**src/rtl/random_access_memory.sv**
```systemverilog
// 16 x 8 SAP-1 program/data memory: registered run-mode reads onto an OR-able bus,
// plus a front-panel program mode with edge-detected write button and optional auto-increment.
module random_access_memory #(
  parameter int ADDR_WIDTH = 4,
  parameter int DATA_WIDTH = 8
) (
  input  logic                  clock,
  input  logic                  reset,
  input  logic [ADDR_WIDTH-1:0] i_address,
  input  logic                  i_output_enable,
  input  logic                  i_prog_mode,
  input  logic [ADDR_WIDTH-1:0] i_prog_address,
  input  logic [DATA_WIDTH-1:0] i_prog_data,
  input  logic                  i_prog_write,
  input  logic                  i_prog_auto_inc,
  output logic [DATA_WIDTH-1:0] o_data,
  output logic                  o_data_valid,
  output logic [ADDR_WIDTH-1:0] o_prog_address
);

  localparam int DEPTH = 2 ** ADDR_WIDTH;

  localparam logic [1:0] RUN        = 2'd0;
  localparam logic [1:0] PROG_IDLE  = 2'd1;
  localparam logic [1:0] PROG_WRITE = 2'd2;

  logic [1:0]            state;
  logic                  write_q;
  logic [ADDR_WIDTH-1:0] pointer;
  logic [DATA_WIDTH-1:0] mem [DEPTH];
  logic                  write_edge;

  // The history register updates in every state, so a button held across mode entry never writes.
  assign write_edge     = i_prog_write & ~write_q;
  assign o_prog_address = pointer;

  always_ff @(posedge clock or negedge reset) begin
    if (!reset) begin
      state        <= RUN;
      write_q      <= 1'b0;
      pointer      <= '0;
      o_data       <= '0;
      o_data_valid <= 1'b0;
      // NOTE: the array is built from flops with an async clear, because reset must zero every word;
      // a RAM macro could not honour that, so do not expect this to map onto block memory.
      for (int i = 0; i < DEPTH; i++) mem[ADDR_WIDTH'(i)] <= '0;
    end else begin
      // NOTE: all state here uses non-blocking assignments so every branch sees pre-edge values.
      write_q      <= i_prog_write;
      o_data       <= '0;
      o_data_valid <= 1'b0;
      case (state)
        RUN: begin
          if (i_output_enable) begin
            o_data       <= mem[i_address];
            o_data_valid <= 1'b1;
          end
          if (i_prog_mode) begin
            state   <= PROG_IDLE;
            pointer <= i_prog_address;
          end
        end
        PROG_IDLE: begin
          if (!i_prog_auto_inc) pointer <= i_prog_address;
          if (!i_prog_mode)     state   <= RUN;
          else if (write_edge)  state   <= PROG_WRITE;
        end
        PROG_WRITE: begin
          // The write always completes, even when program mode drops on this same edge.
          mem[pointer] <= i_prog_data;
          pointer      <= i_prog_auto_inc ? pointer + 1'b1 : i_prog_address;
          state        <= i_prog_mode ? PROG_IDLE : RUN;
        end
        default: state <= RUN;
      endcase
    end
  end

endmodule

```
**config.mk**
```make
export PLATFORM = ihp-sg13g2
export DESIGN_NAME = random_access_memory
export DESIGN_NICKNAME = d
export VERILOG_FILES = /design/src/rtl/random_access_memory.sv
export SDC_FILE = /design/constraint.sdc
export NUM_CORES = 1
export LEC_CHECK = 0
export ABC_AREA = 1
export BUFFER_PORTS_ARGS = -buffer_cell sg13g2_buf_2
export CAP_MARGIN = 40
export CORE_MARGIN = 20
export CORE_UTILIZATION = 55
export DETAILED_ROUTE_END_ITERATION = 10
export PLACE_DENSITY = 0.75
export SLEW_MARGIN = 20
export SYNTH_ARGS = -nofsm -noshare
export SYNTH_HDL_FRONTEND = slang
export SYNTH_SLANG_ARGS = --single-unit
```
**constraint.sdc**
```tcl
create_clock -name clock -period 1.9 [get_ports clock]
set_clock_uncertainty 0.05 [all_clocks]
set_input_delay 0.095 -clock clock [delete_from_list [all_inputs] [get_ports clock]]
set_output_delay 0.095 -clock clock [all_outputs]
set_load 0.01 [all_outputs]
```
# After elaboration in Yosys (flattened, before gate mapping)
# Index checks and enable logic that the tools add are counted.
[totals] word_cells=59 ff_bits=144 output_inout_bits=13 input_bits=22
[op_classes] bitwise=4 order_cmp=3 reduce_logical=6 n_addsub=1 n_eq_ne=5 n_mux=19
[op_table] op="128-bit bitwise mux" count=1
[op_table] op="8-bit 2-to-1 mux" count=5
[op_table] op="8-bit binary-select mux with 4-bit select" count=1
[op_table] op="8-bit demux with 4-bit select" count=1
[op_table] op="4-bit 2-to-1 mux" count=3
[op_table] op="4-bit case mux with 3 select lines" count=1
[op_table] op="5-bit >= comparator, second input constant" count=2
[op_table] op="4-bit inverter with 5-bit output" count=2
[op_table] op="2-bit 2-to-1 mux" count=3
[op_table] op="2-bit case mux with 3 select lines" count=1
[op_table] op="5-bit by 1-bit less-than comparator with 1-bit output, second input constant" count=1
[op_table] op="4-bit by 1-bit adder with 4-bit output, second input constant" count=1
[op_table] op="2-bit inequality test, second input constant" count=2
[op_table] op="2-bit AND reduction" count=2
[op_table] op="1-bit 2-to-1 mux" count=3
[op_table] op="3-bit inequality test, second input constant" count=1
[op_table] op="3-bit AND reduction" count=1
[op_table] op="3-bit nonzero test" count=1
[op_table] op="2-bit by 1-bit == test with 1-bit output, second input constant" count=1
[op_table] op="2-bit == test, second input constant" count=1
[op_table] op="2-bit logical NOT" count=1
[op_table] op="1-bit bitwise AND" count=1
[op_table] op="1-bit logical AND" count=1
[op_table] op="1-bit inverter" count=1

# Depth between registers and ports, before layout
[logic_depth] depth_word=6 ltp_mapped=8 ltp_nobuf=6

# Least setup slack after synthesis
# No wires, ideal clock.
[synth_path] path_kind="flip-flop to flip-flop" startpoint="register pointer[3], in the netlist o_prog_address[3]" endpoint="register mem[53] in the netlist's numbering" synth_period_minus_slack_ns=1.012 setup_ns=0.126 arrival_ns=0.836 path_buffers=2 path_slack_ns=0.888 required_time_ns=1.724 path_stages_with_launch=8 path_cell_list="dfrbpq_1 -> nand2_1 -> nor3_2 -> nand3_1 -> buf_4 -> buf_8 -> nand2_1 -> o21ai_1"
[synth_between] elab_chain_len=6 elab_cells_between_ends=7 cone_classes="order compare (2); mux (3); bitwise (1); reduce/logical (1)"
[synth_lines] item="from (decl)" line_no="29" source="logic [ADDR_WIDTH-1:0] pointer;"
[synth_lines] item="from (signal assigned)" line_no="60" source="pointer <= i_prog_address;"
[synth_lines] item="from (signal assigned)" line_no="64" source="if (!i_prog_auto_inc) pointer <= i_prog_address;"
[synth_lines] item="from (signal assigned)" line_no="71" source="pointer <= i_prog_auto_inc ? pointer + 1'b1 : i_prog_address;"
[synth_lines] item="4-bit inverter with 5-bit output (implied by the code) (*)" line_no="70" source="mem[pointer] <= i_prog_data;"
[synth_lines] item="5-bit >= comparator (implied by the code) or 5-bit by 1-bit less-than comparator with 1-bit output (tied branches)" line_no="70"
[synth_lines] item="1-bit logical AND (implied by the code)" line_no="70"
[synth_lines] item="8-bit 2-to-1 mux (implied by the code)" line_no="70"
[synth_lines] item="8-bit demux with 4-bit select (*)" line_no="70"
[synth_lines] item="128-bit bitwise mux (*)" line_no="70"
[synth_lines] item="to (signal, indexed assignment)" line_no="70"
[synth_lines] item="to (decl)" line_no="30" source="logic [DATA_WIDTH-1:0] mem [DEPTH];"
# Every way passes the cells marked *; elsewhere a longest branch is shown, timed or not.
# A chain may end at the register's enable or synchronous reset.

# Final worst setup path
[layout_path] startpoint="register state[1]" endpoint="register mem[83] in the netlist's numbering"
[layout_between] elab_chain_len=1
[layout_lines] item="from (decl)" line_no="27" source="logic [1:0] state;"
[layout_lines] item="from (signal assigned)" line_no="72" source="state <= i_prog_mode ? PROG_IDLE : RUN;"
[layout_lines] item="2-bit == test" line_no="52" source="case (state)"
# No other way between the ends.

==> out/results.tsv <==
stage	metric	value	unit
yosys	sequential share of the synthesized area	0.5345	
setup_path	arrival time of the worst setup path	1690	ps
sta	Final min period	1504	ps
yosys	top cells by area, synth	dfrbpq_1, nand2_1, o21ai_1	
clock_tree	post_cts resized	0	
sta	min setup slack post-route	395.6	ps
clock_tree	Max clock buf depth	3	
pwr	Internal	7.036	mW
sta	RSZ-0062 raised after global routing	false	
detailed_routing	Vias per Instance	5.715	
pwr	part of the power in registers	0.511	
sta	setup TNS	0	ps
yosys	synthesis-stage register bit count	144	
detailed_routing	WL Metal4	993	µm
setup_path	reg-to-reg endpoint	mem[83]	
placement	Post-DP HPWL	18620	µm
pwr	Pleak	585.6	nW
setup_path	Required @ worst endpoint	2090	ps
sta	Final period util	0.7918	
cells_and_area	fin nets	1086	
floorplanning	Die Ht	194.9	µm
setup_path	CP Capture Point	mem[83]	
floorplanning	Core Area	0.02337	mm²
floorplanning	n_taps	0	
clock_tree	CTS H-tree depth	5	
setup_path	element type at the critical path start	register	
cells_and_area	multi-input logic area	0.004705	mm²
detailed_routing	Post-Route WL	25610	µm
cells_and_area	final instance area	0.01564	mm²
cells_and_area	Layout area overhead	18.49	%
detailed_routing	Pre-antenna DRT Iters	5	
clock_tree	CTS hold repair buffers	16	
clock_tree	clock slew at reported path FFs	30	ps
setup_path	CP Max Fanout	8	
job	maxcap violations	0	
pwr	Max VDD drop	0.01061	V
sta	endpoints failing hold	0	
yosys	synth warn	2	
floorplanning	I/O pin cnt	35	
sta	pin slew with the least headroom to its limit	439.8	ps
global_route	initial antenna violation count	0	
cells_and_area	share of cells above drive strength 1	0.08627	
sta	max-fanout violation count	1	
setup_path	crit path launch	state[1]	
global_route	first-pass GRT wire length	40410	µm
global_route	global route overflow	0	
clock_tree	CTS buffer count	49	
detailed_routing	number of DRC markers in iteration 0	391	
sta	final slew viol count	0	
detailed_routing	WL/cell	23.75	µm
floorplanning	Core Rows	40	
placement	Setup WS pre-CTS	447.4	ps
pwr	Pwr Density	548.6	mW/mm²
yosys	cell taking the most area after synthesis	dfrbpq_1	
floorplanning	die width	194.9	µm
cells_and_area	Final Non-Filler Cells	1078	
setup_path	worst reg2reg path startpoint	state[1]	
worst_hold_path	Hold Path Class	in2reg	
global_route	total track usage	0.09203	
placement	GPL Wtd Cong	0.4867	
setup_path	Worst R2R Path Depth	5	
clock_tree	setup repair bufs after CTS	0	
yosys	Synth top area share	0.5345	
detailed_routing	ANT nets after route	0	
cells_and_area	Reg area	0.007054	mm²
setup_path	Reg2Reg Setup Slack	400	ps
sta	Max transition margin	0.8246	
pwr	clock network power share	0.422	
detailed_routing	WL Metal2	12930	µm
pwr	Psw	1.543	mW
outcome	run status	complete, but fails checks	
floorplanning	Die Area	0.03799	mm²
yosys	cells after synthesis	868	
placement	placed insts	997	
cells_and_area	ant diodes	0	
cells_and_area	post-route core utilization	0.6692	
pwr	Sw Ratio	0.1798	
floorplanning	initial core utilization	0.5648	
clock_tree	Clock Latency Late Sink	370	ps
pwr	Comb power frac	0.067	
placement	dpl cell area	0.01379	mm²
sta	Final Setup Violations	0	
clock_tree	CTS root buf	buf_8	
global_route	largest net degree at the start of global routing	17	
setup_path	Worst setup EP type	register	
setup_path	CP Class	reg2reg	
placement	number of buffers added on ports	34	
clock_tree	CTS sink cnt	144	
sta	fmax	664.7	MHz
yosys	synth unique cells	23	
detailed_routing	Metal3 Routed Length	11610	µm
cells_and_area	fill cell count	1166	
yosys	Syn Area/Cell	15.21	µm²
global_route	vias in the first global route	6233	
detailed_routing	Residual DRC	0	
yosys	Post-Syn Area	0.01320	mm²
outcome	failing checks	max-fanout violations	
clock_tree	CTS tree	built	
detailed_routing	detailed-route via count	6161	
==> power groups by stage <==
stage / Combinational (mW) / Clock (mW) / Sequential, mW
5_1_grt: 0.644 / 3.79 / 4.41
3_3_place_gp: 0.525 / 0 / 4.41
4_1_cts: 0.565 / 3.64 / 4.39
2_1_floorplan: 0.368 / 0 / 4.39
3_5_place_dp: 0.538 / 0 / 4.41
6_report: 0.571 / 3.62 / 4.39
==> per-layer routing <==
layer	part of all wire	track usage
Metal3	0.45	0.1503
Metal4	0.039	0.002326
Metal2	0.51	0.2238
Metal5	0.0029	0
==> area by class of cell <==
class | count | share of cell area
multi-input cells | 561 | 0.3008
inverters | 95 | 0.03399
flip-flops and latches | 144 | 0.4511
tie cells | 64 | 0.02970
repair buffers | 149 | 0.08261
clock buffers | 49 | 0.09618
clock inverters | 16 | 0.005569
==> worst min-delay path by stage <==
| stage | slack, ps | startpoint | cells after the start | endpoint |
|---|---|---|---|---|
| after global routing | 40 | i_prog_auto_inc | 4 | o_prog_address[2] |
| after CTS | 2 | i_prog_auto_inc | 4 | o_prog_address[2] |
| after floorplan | 80 | i_prog_write | 0 | write_q |
| after detailed placement | 150 | i_prog_write | 1 | write_q |
| after global placement | 140 | i_prog_write | 1 | write_q |
| final | 30 | i_prog_auto_inc | 5 | o_prog_address[1] |
==> critical path: stages, from the launching register on <==
cell,delay (ps)
dfrbpq_1,230
inv_4,60
nor3_2,250
nand3_1,470
buf_1,210
o21ai_1,100
==> cells by family after synthesis <==
| kind of cell | share of synthesized area |
|---|---|
| AO/OA/AOI/OAI | 0.1197 |
| buffers and inverters | 0.1085 |
| flip-flops | 0.5345 |
| other | 0.0005499 |
| AND/OR/NAND/NOR | 0.2367 |
==> synth_stat cells <==
master    instances
nand3_1          94
dfrbpq_1        144
buf_2            15
nor3_2            2
nor2_1           18
and2_1            1
nand2_1         209
buf_4            15
nand3b_1          2
inv_2             2
o21ai_1         134
inv_4             2
nor2b_1           9
a21oi_1          39
or2_1             1
nor3_1            4
buf_1            20
a22oi_1           1
inv_1            91
nand2b_1         45
nand2_2           2
buf_8            17
tiehi             1
==> registers in the layout (all words and copies together), names as in the netlist <==
| name | flops |
|---|---|
| state | 2 |
| o_data_valid | 1 |
| mem | 128 |
| o_data | 8 |
| write_q | 1 |
| o_prog_address | 4 |
==> cell usage in the layout, fill, tap and decap left out <==
master         netlist  layout
nor3_2               2       2
nor2b_1              9       9
inv_2                2       2
nor2_1              18      18
tiehi                1      64
nand2b_1            45      45
buf_1               20      97
nand3b_1             2       2
or2_1                1       1
a21oi_1             39      39
buf_2               15      36
a22oi_1              1       1
inv_1               91     107
nand3_1             94      94
dlygate4sd3_1        0      16
inv_4                2       2
buf_16               0      16
buf_8               17      33
dfrbpq_1           144     144
nor3_1               4       4
o21ai_1            134     134
nand2_2              2       2
nand2_1            209     209
and2_1               1       1
==> per-stage QoR <==
| stage | total power [mW] | hold slack (ps) |
|---|---|---|
| 3_3_place_gp | 4.938 | 142.0 |
| 3_5_place_dp | 4.953 | 146.5 |
| 5_1_grt | 8.843 | 42.34 |
| 6_report | 8.579 | 33.35 |
| 4_1_cts | 8.592 | 1.573 |
| 2_1_floorplan | 4.758 | 77.23 |
Power figures use the tool's default switching activity.
